[src/rtl/swap_datapath_pkg.sv]
// Shared definitions for the swap datapath: default widths, bus-select codes
// and small helpers for the bus priority decode and driver counting.
package swap_datapath_pkg;

  localparam int unsigned DATA_W = 8;
  localparam int unsigned CNT_W  = 8;

  typedef logic [2:0] bus_sel_t;

  localparam bus_sel_t SEL_NONE = 3'd0;
  localparam bus_sel_t SEL_EXT  = 3'd1;
  localparam bus_sel_t SEL_R1   = 3'd2;
  localparam bus_sel_t SEL_R2   = 3'd3;
  localparam bus_sel_t SEL_R3   = 3'd4;

  // Fixed priority: Extern, then R1, R2, R3.
  function automatic bus_sel_t bus_sel(input logic ext, input logic r1_out,
                                       input logic r2_out, input logic r3_out);
    if (ext) begin
      return SEL_EXT;
    end else if (r1_out) begin
      return SEL_R1;
    end else if (r2_out) begin
      return SEL_R2;
    end else if (r3_out) begin
      return SEL_R3;
    end
    return SEL_NONE;
  endfunction

  function automatic logic [2:0] drv_count(input logic ext, input logic r1_out,
                                           input logic r2_out, input logic r3_out);
    return {2'b00, ext} + {2'b00, r1_out} + {2'b00, r2_out} + {2'b00, r3_out};
  endfunction

endpackage

[src/rtl/swap_datapath_if.sv]
// Bundle between the swap controller (master) and the datapath (slave).
// master drives: data, ext, r1_in..r3_in, r1_out..r3_out, done
// slave drives:  bus_wires, r1_q..r3_q, bus_err, swap_count, done_q
interface swap_datapath_if #(
  parameter int unsigned N       = swap_datapath_pkg::DATA_W,
  parameter int unsigned COUNT_W = swap_datapath_pkg::CNT_W
);

  logic [N-1:0]       data;
  logic               ext;
  logic               r1_in;
  logic               r2_in;
  logic               r3_in;
  logic               r1_out;
  logic               r2_out;
  logic               r3_out;
  logic               done;

  logic [N-1:0]       bus_wires;
  logic [N-1:0]       r1_q;
  logic [N-1:0]       r2_q;
  logic [N-1:0]       r3_q;
  logic               bus_err;
  logic [COUNT_W-1:0] swap_count;
  logic               done_q;

  modport master (
    output data, ext, r1_in, r2_in, r3_in, r1_out, r2_out, r3_out, done,
    input  bus_wires, r1_q, r2_q, r3_q, bus_err, swap_count, done_q
  );

  modport slave (
    input  data, ext, r1_in, r2_in, r3_in, r1_out, r2_out, r3_out, done,
    output bus_wires, r1_q, r2_q, r3_q, bus_err, swap_count, done_q
  );

endinterface

[src/rtl/swap_datapath_regn_en.sv]
// N-bit register with load enable and asynchronous active-high reset.
// Ports: i_clk, i_rst, i_en (load), i_d (next value), o_q (contents).
module regn_en #(
  parameter int unsigned N = 8
) (
  input  logic         i_clk,
  input  logic         i_rst,
  input  logic         i_en,
  input  logic [N-1:0] i_d,
  output logic [N-1:0] o_q
);

  logic [N-1:0] r_q;

  always_ff @(posedge i_clk or posedge i_rst) begin
    if (i_rst) begin
      r_q <= '0;
    end else if (i_en) begin
      r_q <= i_d;
    end
  end

  assign o_q = r_q;

endmodule

[src/rtl/swap_datapath.sv]
// Datapath stage for the three-register swap controller: shared N-bit bus with
// fixed-priority mux, three loadable registers, sticky bus-conflict flag,
// completed-swap counter and a one-clock-delayed done pulse.
// Ports: i_clk, i_rst (async, active-high), io_bus (slave side of swap_datapath_if).
module swap_datapath import swap_datapath_pkg::*; #(
  parameter int unsigned N       = DATA_W,
  parameter int unsigned COUNT_W = CNT_W
) (
  input  logic            i_clk,
  input  logic            i_rst,
  swap_datapath_if.slave  io_bus
);

  bus_sel_t     w_sel;
  logic [N-1:0] w_bus;
  logic [N-1:0] w_r1_q;
  logic [N-1:0] w_r2_q;
  logic [N-1:0] w_r3_q;
  logic [2:0]   w_drv_cnt;
  logic         w_conflict;

  logic               r_bus_err;
  logic [COUNT_W-1:0] r_swap_count;
  logic               r_done_q;

  assign w_sel = bus_sel(io_bus.ext, io_bus.r1_out, io_bus.r2_out, io_bus.r3_out);

  always_comb begin
    w_bus = '0;
    case (w_sel)
      SEL_EXT: w_bus = io_bus.data;
      SEL_R1:  w_bus = w_r1_q;
      SEL_R2:  w_bus = w_r2_q;
      SEL_R3:  w_bus = w_r3_q;
      default: w_bus = '0;
    endcase
  end

  // A register that drives and loads in the same cycle re-captures its own value.
  regn_en #(.N(N)) u_r1 (
    .i_clk (i_clk),
    .i_rst (i_rst),
    .i_en  (io_bus.r1_in),
    .i_d   (w_bus),
    .o_q   (w_r1_q)
  );

  regn_en #(.N(N)) u_r2 (
    .i_clk (i_clk),
    .i_rst (i_rst),
    .i_en  (io_bus.r2_in),
    .i_d   (w_bus),
    .o_q   (w_r2_q)
  );

  regn_en #(.N(N)) u_r3 (
    .i_clk (i_clk),
    .i_rst (i_rst),
    .i_en  (io_bus.r3_in),
    .i_d   (w_bus),
    .o_q   (w_r3_q)
  );

  assign w_drv_cnt  = drv_count(io_bus.ext, io_bus.r1_out, io_bus.r2_out, io_bus.r3_out);
  assign w_conflict = (w_drv_cnt > 3'd1);

  // Counting is deliberately not gated by the conflict flag.
  always_ff @(posedge i_clk or posedge i_rst) begin
    if (i_rst) begin
      r_bus_err    <= 1'b0;
      r_swap_count <= '0;
      r_done_q     <= 1'b0;
    end else begin
      if (w_conflict) begin
        r_bus_err <= 1'b1;
      end
      if (io_bus.done) begin
        r_swap_count <= r_swap_count + COUNT_W'(1);
      end
      r_done_q <= io_bus.done;
    end
  end

  assign io_bus.bus_wires  = w_bus;
  assign io_bus.r1_q       = w_r1_q;
  assign io_bus.r2_q       = w_r2_q;
  assign io_bus.r3_q       = w_r3_q;
  assign io_bus.bus_err    = r_bus_err;
  assign io_bus.swap_count = r_swap_count;
  assign io_bus.done_q     = r_done_q;

endmodule

[src/flat_wrapper.sv]
// flat-port wrapper written by rule: the top's interface ports become plain ports
module swap_datapath_flat import swap_datapath_pkg::*;
#(
  parameter int unsigned N       = DATA_W,
  parameter int unsigned COUNT_W = CNT_W
)
  (i_clk, i_rst, io_bus_data, io_bus_ext, io_bus_r1_in, io_bus_r2_in, io_bus_r3_in, io_bus_r1_out, io_bus_r2_out, io_bus_r3_out, io_bus_done, io_bus_bus_wires, io_bus_r1_q, io_bus_r2_q, io_bus_r3_q, io_bus_bus_err, io_bus_swap_count, io_bus_done_q);
  swap_datapath_if #(.N(N), .COUNT_W(COUNT_W)) io_bus_i ();
  input  logic i_clk;
  input  logic i_rst;
  input wire logic [$bits(io_bus_i.data)-1:0] io_bus_data;
  input wire logic [$bits(io_bus_i.ext)-1:0] io_bus_ext;
  input wire logic [$bits(io_bus_i.r1_in)-1:0] io_bus_r1_in;
  input wire logic [$bits(io_bus_i.r2_in)-1:0] io_bus_r2_in;
  input wire logic [$bits(io_bus_i.r3_in)-1:0] io_bus_r3_in;
  input wire logic [$bits(io_bus_i.r1_out)-1:0] io_bus_r1_out;
  input wire logic [$bits(io_bus_i.r2_out)-1:0] io_bus_r2_out;
  input wire logic [$bits(io_bus_i.r3_out)-1:0] io_bus_r3_out;
  input wire logic [$bits(io_bus_i.done)-1:0] io_bus_done;
  output wire logic [$bits(io_bus_i.bus_wires)-1:0] io_bus_bus_wires;
  output wire logic [$bits(io_bus_i.r1_q)-1:0] io_bus_r1_q;
  output wire logic [$bits(io_bus_i.r2_q)-1:0] io_bus_r2_q;
  output wire logic [$bits(io_bus_i.r3_q)-1:0] io_bus_r3_q;
  output wire logic [$bits(io_bus_i.bus_err)-1:0] io_bus_bus_err;
  output wire logic [$bits(io_bus_i.swap_count)-1:0] io_bus_swap_count;
  output wire logic [$bits(io_bus_i.done_q)-1:0] io_bus_done_q;
  assign io_bus_i.data = io_bus_data;
  assign io_bus_i.ext = io_bus_ext;
  assign io_bus_i.r1_in = io_bus_r1_in;
  assign io_bus_i.r2_in = io_bus_r2_in;
  assign io_bus_i.r3_in = io_bus_r3_in;
  assign io_bus_i.r1_out = io_bus_r1_out;
  assign io_bus_i.r2_out = io_bus_r2_out;
  assign io_bus_i.r3_out = io_bus_r3_out;
  assign io_bus_i.done = io_bus_done;
  assign io_bus_bus_wires = io_bus_i.bus_wires;
  assign io_bus_r1_q = io_bus_i.r1_q;
  assign io_bus_r2_q = io_bus_i.r2_q;
  assign io_bus_r3_q = io_bus_i.r3_q;
  assign io_bus_bus_err = io_bus_i.bus_err;
  assign io_bus_swap_count = io_bus_i.swap_count;
  assign io_bus_done_q = io_bus_i.done_q;
  swap_datapath #(.N(N), .COUNT_W(COUNT_W)) u_core (.i_clk(i_clk), .i_rst(i_rst), .io_bus(io_bus_i));
endmodule
[config.mk]
export PLATFORM = ihp-sg13g2
export DESIGN_NAME = swap_datapath_flat
export DESIGN_NICKNAME = d
export VERILOG_FILES = /design/src/rtl/swap_datapath_pkg.sv /design/src/rtl/swap_datapath_if.sv /design/src/rtl/swap_datapath_regn_en.sv /design/src/rtl/swap_datapath.sv /design/src/flat_wrapper.sv
export SDC_FILE = /design/constraint.sdc
export NUM_CORES = 1
export LEC_CHECK = 0
export ABC_AREA = 1
export BUFFER_PORTS_ARGS = -buffer_cell sg13g2_buf_2
export CAP_MARGIN = 20
export CORE_MARGIN = 20
export CORE_UTILIZATION = 30
export CTS_CLUSTER_DIAMETER = 50
export DETAILED_ROUTE_END_ITERATION = 12
export GPL_TIMING_DRIVEN = 0
export PLACE_DENSITY = 0.6
export SKIP_LAST_GASP = 1
export SLEW_MARGIN = 30
export SYNTH_ARGS = -nofsm -noshare
export SYNTH_HDL_FRONTEND = slang
export SYNTH_SLANG_ARGS = --single-unit
[constraint.sdc]
create_clock -name i_clk -period 1.45 [get_ports i_clk]
set_input_delay 0.29 -clock i_clk [delete_from_list [all_inputs] [get_ports i_clk]]
set_output_delay 0.29 -clock i_clk [all_outputs]
set_load 0.01 [all_outputs]
Word-level counts from Yosys, hierarchy flattened
Cells that the tools add are included.

Bits in registers: 34. Latch bits: 0. Memory bits (writable): 0. ROM bits: 0. Input port bits: 18. Word-level logic and storage cells: 25. Memories: 0.

Add/sub/neg operators: 4. Multipliers: 0. Div/mod/pow operators: 0. Order comparisons: 1. Equality and inequality tests: 4. Shift operators: 0. Muxes and demuxes: 10. Bitwise gates (word level): 0. Reduce and logical (&&, ||, !) cells: 0.

Operators with widths (number): $pmux 8 s4 (1); $mux 3 (5); $add 8x1->8 const B (1); $add 3x1->3 (2); $eq 3x2->1 const B (2); $mux 1 (4); $eq 3x1->1 const B (1); $eq 3x3->1 const B (1); $gt 3x1->1 const B (1); $add 1x1->2 (1).

Logic depth before layout (Yosys ltp)
Gate-level depths: netlist of the first run.

Depth after elaboration: 7. Depth in mapped cells: 7. Gate-level depth less buffers: 6.

Hierarchy
From an unflattened synthesis of the first run, not the netlist that was laid out.

Cell total of the unflattened synthesis: 180. Area total of the unflattened synthesis: 3216.6 µm².

By module, submodules not included: regn_en (instances 3, cells an instance 35, area an instance 709.4 µm²); swap_datapath (instances 1, cells an instance 75, area an instance 1088.3 µm²).

Worst setup path before layout of the first run
No wires, ideal clock.

Path type: input -> output. Start: input io_bus_r2_out. End: output io_bus_bus_wires[0]. Arrival time: 0.639 ns. Required time: 1.160 ns. Setup slack: 0.521 ns. Stages: 4. Buffers on the path: 0. Cells stage by stage: inv_2 > nor3_1 > nand2_1 > nand3_1.

Cells in the longest elaborated chain, start to end: 6. Elaborated cells on any way between the ends: 12. Classes of those cells: eq/ne: 4; mux: 8.

RTL lines: from (decl) (line flat_wrapper.sv:17) `input wire logic [$bits(io_bus_i.r2_out)-1:0] io_bus_r2_out;`; $mux 3 or $mux 1 (tied branches) (line swap_datapath_pkg.sv:23) `end else if (r2_out) begin`; $mux 3 or $mux 1 (tied branches) (line swap_datapath_pkg.sv:21) `end else if (r1_out) begin`; $mux 3 or $mux 1 (tied branches) (line swap_datapath_pkg.sv:19) `if (ext) begin`; $mux 3 * (line swap_datapath_pkg.sv:28) `return SEL_NONE;`; $eq 3x3->1, or another cell as far along (line swap_datapath.sv:30) `case (w_sel)`; $pmux 8 s4 * (line swap_datapath.sv:30); to (decl) (line flat_wrapper.sv:20) `output wire logic [$bits(io_bus_i.bus_wires)-1:0] io_bus_bus_wires;`.

Mark *: on every way between the ends. The rest lies on a longest branch, timed or not.

Worst setup path in the final report of the first run
Start: input io_bus_ext. End: output io_bus_bus_wires[5].

Cells in the longest elaborated chain, start to end: 4. Elaborated cells on any way between the ends: 8. Classes of those cells: eq/ne: 4; mux: 4.

RTL lines: from (decl) (line flat_wrapper.sv:12) `input wire logic [$bits(io_bus_i.ext)-1:0] io_bus_ext;`; $mux 3 or $mux 1 (tied branches) (line swap_datapath_pkg.sv:19); $mux 3 * (line swap_datapath_pkg.sv:28); $eq 3x3->1, or another cell as far along (line swap_datapath.sv:30); $pmux 8 s4 * (line swap_datapath.sv:30).

Marks and branches as above.

==> results.toml, run 1 <==
[final_layout]
layout.nets = 298
layout.cells.non_filler = 284
diodes = 0
layout-drive-gt1-share_pct = 26.4
area_growth_pct = 27.5
mostFrequentLayoutCell = "nand2_1"
layout_common_cells = "87 x nand2_1, 56 x buf_2, 34 x dfrbpq_1"
fill_cells = 638

[worst_setup_path]
startpoint = "io_bus_ext"
cp-end-kind = "output port"
critPathKind = "input port to output port"
crit_required_ns = 1.16
r2r-start = "u_core.io_bus.swap_count[0]"
crit_path_max_fanout = 8
critical_path_arrival_ns = 1.08
cp-start-kind = "input port"
reg2reg_depth = 4

[pwr]
vdd.ir_drop.worst_uv = 6260
power_mw = 2.48
power.density_nw_per_um2 = 660
power.leakage_nw = 359

[timing]
max-slew-margin-rel_pct = 87.7
setup_tns_ns = 0
min_period_ns = 1.37
tightest_slew_ns = 0.309
hold_slack_ns = 0.174
skew_ns = 0.00292
fanout_violations = 0
rsz0062_at_grt = "false"
final.period_utilization_pct = 94.2
fmax_mhz = 732
final-hold-violation-count = 0
finalSetupViolCount = 0
finalMaxSlewViolations = 0

[synthesis]
syn_area_um2 = 2940
synthCells = 194
synth_seq_cells = 34
syn_avg_cell_area_um2 = 15.2
yosysWarningCount = 1
syn_nets = 212
ys_seq_area_share_pct = 56.6
synth_cell_types = 17

[floorplan]
num_rows = 25
start_util_pct = 31.5
die_h_um = 139
pin_count = 60
core_area_um2 = 9340
n_tap_cell = 0
die_w_um = 139
die_area_um2 = 19300

[placed_design]
dp_cells = 260
place_congestion = 0.498
io_buffers = 56
dp_hpwl_um = 5800

[drt]
routedWlPerCell_um = 26.2
ant_nets = 0
via_per_inst = 5.46
wl_um = 7440
drc = 0
drt_iter0_markers = 90
first_pass_iters = 4
dr_total_vias = 1551

[status]
status = "complete, no violations"

[global_routing]
grt_pass1_vias = 1586
grt.overflow.total = 0
grt_max_degree = 9
grt_pass1_wl_um = 11100
antenna_found_initial = 0
track_usage_pct = 5.38

[hold_path]
min-delay-start = "io_bus_done"
min_path_cells = 1
hp-class = "input port to flip-flop"

[clock_tree]
cts-root-buf = "buf_4"
cts_hold_buffers = 0
ctsHtreeMaxLevel = 3
cts_sinks = 34
cts_tree = "built"
clockBufferDepth = 2
post_cts_resized = 0
clk_latency_ns = 0.23
cts_buffers = 9
path_clk_slew_ns = 0.04

[flow_run]
cap_viol_max_count = 0
-- cells by family (layout without fill, tap and decap cells) --
kind of cell | after synthesis | count (layout) | synth area share [%]
AND/OR/NAND/NOR | 123 | 123 | 32.8
XOR/XNOR | 4 | 4 | 1.97
flip-flops | 34 | 34 | 56.6
buffers and inverters | 20 | 110 | 4.62
AO/OA/AOI/OAI | 13 | 13 | 4.01
-- worst max-delay path, stage by stage --
cell,delay [ns]
buf_2,0.09
buf_8,0.08
buf_1,0.16
nand2_1,0.07
inv_1,0.04
a21oi_1,0.07
nand3_1,0.15
buf_2,0.13
-- cells in the mapped netlist (all sizes together) --
| master | count | area [um2] |
|---|---|---|
| nand2 | 88 | 642 |
| dfrbpq | 34 | 1670 |
| nand3 | 21 | 191 |
| inv | 16 | 90.7 |
| a21oi | 12 | 109 |
| nor2 | 11 | 98.0 |
| buf | 4 | 45.4 |
| nor3 | 2 | 25.4 |
| xnor2 | 2 | 29.0 |
| xor2 | 2 | 29.0 |
| and2 | 1 | 9.07 |
| o21ai | 1 | 9.07 |
-- metrics by stage --
stage	instance area (um2)	util, %	worst slack, ns
final	3750	40.2	0.0843
after global routing	3750	40.2	0.0224
after CTS	3700	39.6	0.00389
after detailed placement	3520	37.7	-0.0132
after global placement	3450	36.9	0.0428
after floorplan	2940	-	0.363
-- routing by layer --
layer / GRT usage, % / part of all wire [%] / wire (um) / vias to the layer above
Metal1: - / - / - / 815
Metal2: 14.6 / 57 / 4260 / 706
Metal3: 7.74 / 41 / 3060 / 26
Metal4: 0 / 1.3 / 93 / 4
Metal5: 0 / 0.23 / 17 / -
-- flip-flops by register name, indices dropped and copies added, names as in the netlist --
signal	count
u_core.u_r2.o_q	8
u_core.io_bus.swap_count	8
u_core.u_r3.o_q	8
u_core.io_bus.bus_err	1
u_core.io_bus.done_q	1
u_core.u_r1.o_q	8
-- final timing paths --
path | to | slack [ns]
max in group asynchronous | u_core.u_r3.o_q[6] | 0.41
min in group asynchronous | u_core.u_r1.o_q[5] | 0.48
worst max-delay path | io_bus_bus_wires[5] | 0.08
worst min register to register | u_core.io_bus.swap_count[7] | 0.29
worst min-delay path | u_core.io_bus.done_q | 0.17
worst max register to register | u_core.io_bus.swap_count[7] | 0.56
-- what timing repair did --
item	4_1_cts	5_1_grt
endpoints found under the setup margin	2	4
endpoints found under the hold margin	0	0
setup buffers	2	7
pin swaps	2	4
-- layout make-up --
| class | instances | area, um2 | share of cell area (%) |
|---|---|---|---|
| Buffer | 4 | 45.4 | 1.21 |
| Clock buffer | 9 | 131 | 3.48 |
| Clock inverter | 6 | 32.7 | 0.870 |
| Inverter | 16 | 90.7 | 2.42 |
| Multi-Input combinational cell | 140 | 1140 | 30.4 |
| Sequential cell | 34 | 1670 | 44.4 |
| Timing Repair Buffer | 75 | 646 | 17.2 |
-- report_power, final --
group / internal [mW] / total, mW / switching [mW]
Clock: 0.240 / 0.477 / 0.237
Sequential: 1.48 / 1.57 / 0.0884
Combinational: 0.190 / 0.428 / 0.238
No activity file was read; power rests on OpenSTA's default activity.
==> run 2: changes to the inputs <==
- PLACE_DENSITY: 0.6 -> 0.59
- SYNTH_HIERARCHICAL: unset -> 1
==> results.toml, run 2 <==
[status]
status = "complete, no violations"

[floorplan]
core_area_um2 = 10100
num_rows = 26
n_tap_cell = 0
pin_count = 60
die_w_um = 144
die_h_um = 144
die_area_um2 = 20600
start_util_pct = 31.7

[synthesis]
ys_seq_area_share_pct = 51.8
synthFlopType = "dfrbpq_1"
synth_top_area_cell = "dfrbpq_1"
synth_top_area_share_pct = 51.8
syn_nets = 198
synth_seq_cells = 34
yosysMostFrequentCell = "nand2_2"
yosys-top-cells-area = "dfrbpq_1 52%, nand2_2 16%, nand2_1 9.7%"
syn_avg_cell_area_um2 = 17.9
synth_common_cells = "48 x nand2_2, 43 x nand2_1, 34 x dfrbpq_1"
synthCells = 180
yosysWarningCount = 7
syn_area_um2 = 3220
synth_cell_types = 20

[pwr]
vdd.ir_drop.worst_uv = 7080
power.leakage_nw = 406
power_mw = 2.51
power.density_nw_per_um2 = 626

[timing]
finalSetupViolCount = 0
skew_ns = 0.00493
tightest_slew_ns = 0.338
finalMaxSlewViolations = 0
setup_slack_ns = 0.0802
fmax_mhz = 730
min_period_ns = 1.37
rsz0062_at_grt = "false"
final-hold-violation-count = 0
max-slew-margin-rel_pct = 86.5
hold_slack_ns = 0.184
final.period_utilization_pct = 94.5
fanout_violations = 0
setup_tns_ns = 0

[global_routing]
track_usage_pct = 4.95
grt_pass1_wl_um = 10600
grt.overflow.total = 0
grt_pass1_vias = 1471
grt_max_degree = 9
antenna_found_initial = 0

[drt]
drc = 0
via_per_inst = 5.39
ant_nets = 0
routedWlPerCell_um = 27.6
wl_um = 7280
dr_total_vias = 1422
first_pass_iters = 4
drt_iter0_markers = 79

[final_layout]
area_growth_pct = 24.6
layout.nets = 278
layout.cells.non_filler = 264
mostFrequentLayoutCell = "buf_2"
layout_common_cells = "58 x buf_2, 48 x nand2_2, 43 x nand2_1"
layout-drive-gt1-share_pct = 48.1
diodes = 0
final_cell_area_um2 = 4010
fin_util_pct = 39.5

[placed_design]
place_ws_ns = 0.00700
io_buffers = 56
dp_cells = 241
place_congestion = 0.515
place_area_um2 = 3760
dp_hpwl_um = 5720

[clock_tree]
clk_latency_ns = 0.22
cts_buffers = 9
clockBufferDepth = 2
path_clk_slew_ns = 0.04
ctsHtreeMaxLevel = 3
cts_hold_buffers = 0
cts_sinks = 34
cts_tree = "built"
cts-root-buf = "buf_4"

[worst_setup_path]
crit_required_ns = 1.16
cp-end-kind = "output port"
r2r-start = "u_core/u_r1/o_q[4]"
critical_path_arrival_ns = 1.08
cp-start-kind = "input port"
crit_path_max_fanout = 8
critPathKind = "input port to output port"
startpoint = "io_bus_ext"

[hold_path]
min-delay-start = "io_bus_done"
hp-class = "input port to flip-flop"

[flow_run]
cap_viol_max_count = 0
## run 2: per-layer routing
| metal | routed length (um) | GRT usage (%) |
|---|---|---|
| Metal4 | 110 | 0 |
| Metal5 | 0 | 0 |
| Metal2 | 3790 | 12.2 |
| Metal3 | 3380 | 8.11 |
## run 2: cell type report
| type | instances | area (um2) |
|---|---|---|
| flip-flops and latches | 34 | 1670 |
| inverters | 11 | 147 |
| repair buffers | 69 | 628 |
| fillers | 659 | 6130 |
| clock buffers | 9 | 131 |
| multi-input cells | 131 | 1260 |
| plain buffers | 4 | 145 |
| clock inverters | 6 | 32.7 |
## run 2: cell families after synthesis
group           synth area share, %
simple gates                   33.1
xor+xnor                       1.81
compound gates                 4.22
flops                          51.8
buf+inv                        9.08
## run 2: critical path, cell delays in order
cell and delay [ns]:
buf_2 0.08, buf_2 0.09, buf_2 0.13, a22oi_1 0.13, nand3_1 0.21, buf_2 0.14
## run 2: power by group
group          internal, mW  switching (mW)
sequential             1.48           0.105
combinational         0.225           0.230
clock                 0.240           0.232
## run 2: worst paths after layout
path                                               end  slack [ns]  cells past startpoint
setup / recovery                   io_bus_bus_wires[4]        0.08                      6
hold / removal                    u_core/io_bus.done_q        0.18                      1
setup reg to reg                    u_core/u_r2/o_q[4]        0.57                      5
hold reg to reg                  u_core/io_bus.bus_err        0.28                      1
max in group asynchronous         u_core/io_bus.done_q        0.81                      3
min in group asynchronous  u_core/io_bus.swap_count[1]        0.34                      2
## run 2: timing repair
item,CTS,global route
resized for setup,0,1
endpoints found under the setup margin,0,8
hold endpoints to repair,0,0
setup buffers,0,8
==> run 3: changes to the inputs <==
--- a/config.mk
+++ b/config.mk
@@ -10,2 +10,4 @@
 export CAP_MARGIN = 20
+export CELL_PAD_IN_SITES_DETAIL_PLACEMENT = 1
+export CELL_PAD_IN_SITES_GLOBAL_PLACEMENT = 1
 export CORE_MARGIN = 20
@@ -15,3 +17,3 @@
 export GPL_TIMING_DRIVEN = 0
-export PLACE_DENSITY = 0.59
+export PLACE_DENSITY = 0.7
 export SKIP_LAST_GASP = 1
--- a/constraint.sdc
+++ b/constraint.sdc
@@ -3,2 +3,2 @@
 set_output_delay 0.29 -clock i_clk [all_outputs]
-set_load 0.01 [all_outputs]
+set_load 0.1 [all_outputs]
==> results.toml, run 3 (synthesis results as in run 2) <==
[floorplan]
n_tap_cell = 0
num_rows = 26
core_area_um2 = 10100
die_w_um = 144
start_util_pct = 31.7
die_area_um2 = 20600
pin_count = 60
die_h_um = 144

[pwr]
power.density_nw_per_um2 = 761
vdd.ir_drop.worst_uv = 8470
clkPwrFrac_pct = 15.3
power_switching_mw = 1.19
p_sw_share_pct = 37.3
intPower_mw = 2.00
comb_power_share_pct = 34.4
power.leakage_nw = 379
power_mw = 3.18
seqPwrFrac_pct = 50.3

[timing]
setup_tns_ns = 0
final-hold-violation-count = 0
finalMaxSlewViolations = 0
rsz0062_at_grt = "false"
finalSetupViolCount = 0
min_period_ns = 1.40
fmax_mhz = 716
fanout_violations = 0
hold_slack_ns = 0.188
max-slew-margin-rel_pct = 86.2
tightest_slew_ns = 0.345
skew_ns = 0.00455
final.period_utilization_pct = 96.3

[clock_tree]
cts_buffers = 9
cts_sinks = 34
clockBufferDepth = 2
cts_hold_buffers = 0
ctsHtreeMaxLevel = 3
cts_tree = "built"
path_clk_slew_ns = 0.04
clk_latency_ns = 0.23
cts-root-buf = "buf_4"

[placed_design]
place_area_um2 = 3860
place_congestion = 0.507
dp_hpwl_um = 6160
io_buffers = 56

[drt]
metal3_length_um = 3300
drt_iter0_markers = 91
via_per_inst = 5.41
wl_um = 7770
routed-wl-metal4_um = 42
dr_total_vias = 1444
first_pass_iters = 4
ant_nets = 0
drc = 0
wl_metal2_um = 4430
routedWlPerCell_um = 29.1

[worst_setup_path]
cp_cell_sequence = "buf_2, buf_16, buf_1, a22oi_1, nand3_1, buf_4"
worst_path_largest_cell_delay_ns = 0.19
cp-end-kind = "output port"
cp_slowest_cell = "buf_4"
reg2reg_depth = 6
cp-start-kind = "input port"
crit_path_max_fanout = 8
critPathKind = "input port to output port"
crit_required_ns = 1.16
critical_path_arrival_ns = 1.11

[hold_path]
hp-class = "input port to flip-flop"
min_path_cells = 1

[final_layout]
diodes = 0
layout.nets = 280
fill_cells = 723
layout-drive-gt1-share_pct = 57.3
final_cell_area_um2 = 4190
layout_common_cells = "49 x buf_2, 48 x nand2_2, 43 x nand2_1"
fin_util_pct = 41.3
mostFrequentLayoutCell = "buf_2"
area_growth_pct = 30.1

[global_routing]
antenna_found_initial = 0
track_usage_pct = 5.39
grt_pass1_vias = 1555
grt_pass1_wl_um = 11700
grt.overflow.total = 0
grt_max_degree = 9

[flow_run]
cap_viol_max_count = 0

[status]
status = "complete, no violations"
## run 3: layout make-up
class / instances / area [um2] / share of cell area (%)
Timing Repair Buffer: 71 / 704 / 16.8
Sequential cell: 34 / 1710 / 40.8
Inverter: 11 / 161 / 3.86
Buffer: 4 / 181 / 4.33
Multi-Input combinational cell: 131 / 1260 / 30.1
Clock inverter: 6 / 32.7 / 0.780
Clock buffer: 10 / 138 / 3.29
## run 3: worst max-delay path: cells and delay by family
family | cells | cell delay (ns)
buf+inv | 4 | 0.52
simple gates | 1 | 0.16
compound gates | 1 | 0.13
## run 3: final timing paths
path / startpoint / end / slack [ns]
min: io_bus_done / u_core/io_bus.done_q / 0.19
max in group asynchronous: i_rst / u_core/io_bus.done_q / 0.82
min in group asynchronous: i_rst / u_core/io_bus.swap_count[4] / 0.35
max: io_bus_ext / io_bus_bus_wires[5] / 0.05
min reg2reg: u_core/io_bus.bus_err / u_core/io_bus.bus_err / 0.28
max reg2reg: u_core/u_r1/o_q[6] / u_core/u_r3/o_q[6] / 0.60
## run 3: per-layer routing
metal | up-vias | global-route usage (%) | part of all wire (%)
Metal4 | 0 | 0 | 0.54
Metal2 | 660 | 14.3 | 57
Metal5 | - | 0 | 0
Metal1 | 774 | - | -
Metal3 | 10 | 8.02 | 42
## run 3: what timing repair did
action	CTS	global route
gates resized for setup	6	2
pin swaps	7	3
endpoints found under the setup margin	8	4
setup buffers	7	3
## run 3: power groups by stage
stage               registers [mW]  logic, mW  clock network, mW
floorplan                     2.17      0.286                  0
global placement              1.62       1.06                  0
detailed placement            1.62       1.08                  0
CTS                           1.61       1.10              0.505
global route                  1.62       1.14              0.549
finish                        1.60       1.09              0.488
## run 3: per-stage QoR
| stage | cells | worst slack (ns) |
|---|---|---|
| after global placement | 236 | -0.162 |
| after global routing | 267 | 0.00500 |
| after detailed placement | 241 | -0.148 |
| after CTS | 264 | 0.00575 |
| after floorplan | 180 | -0.0423 |
| final | 267 | 0.0541 |
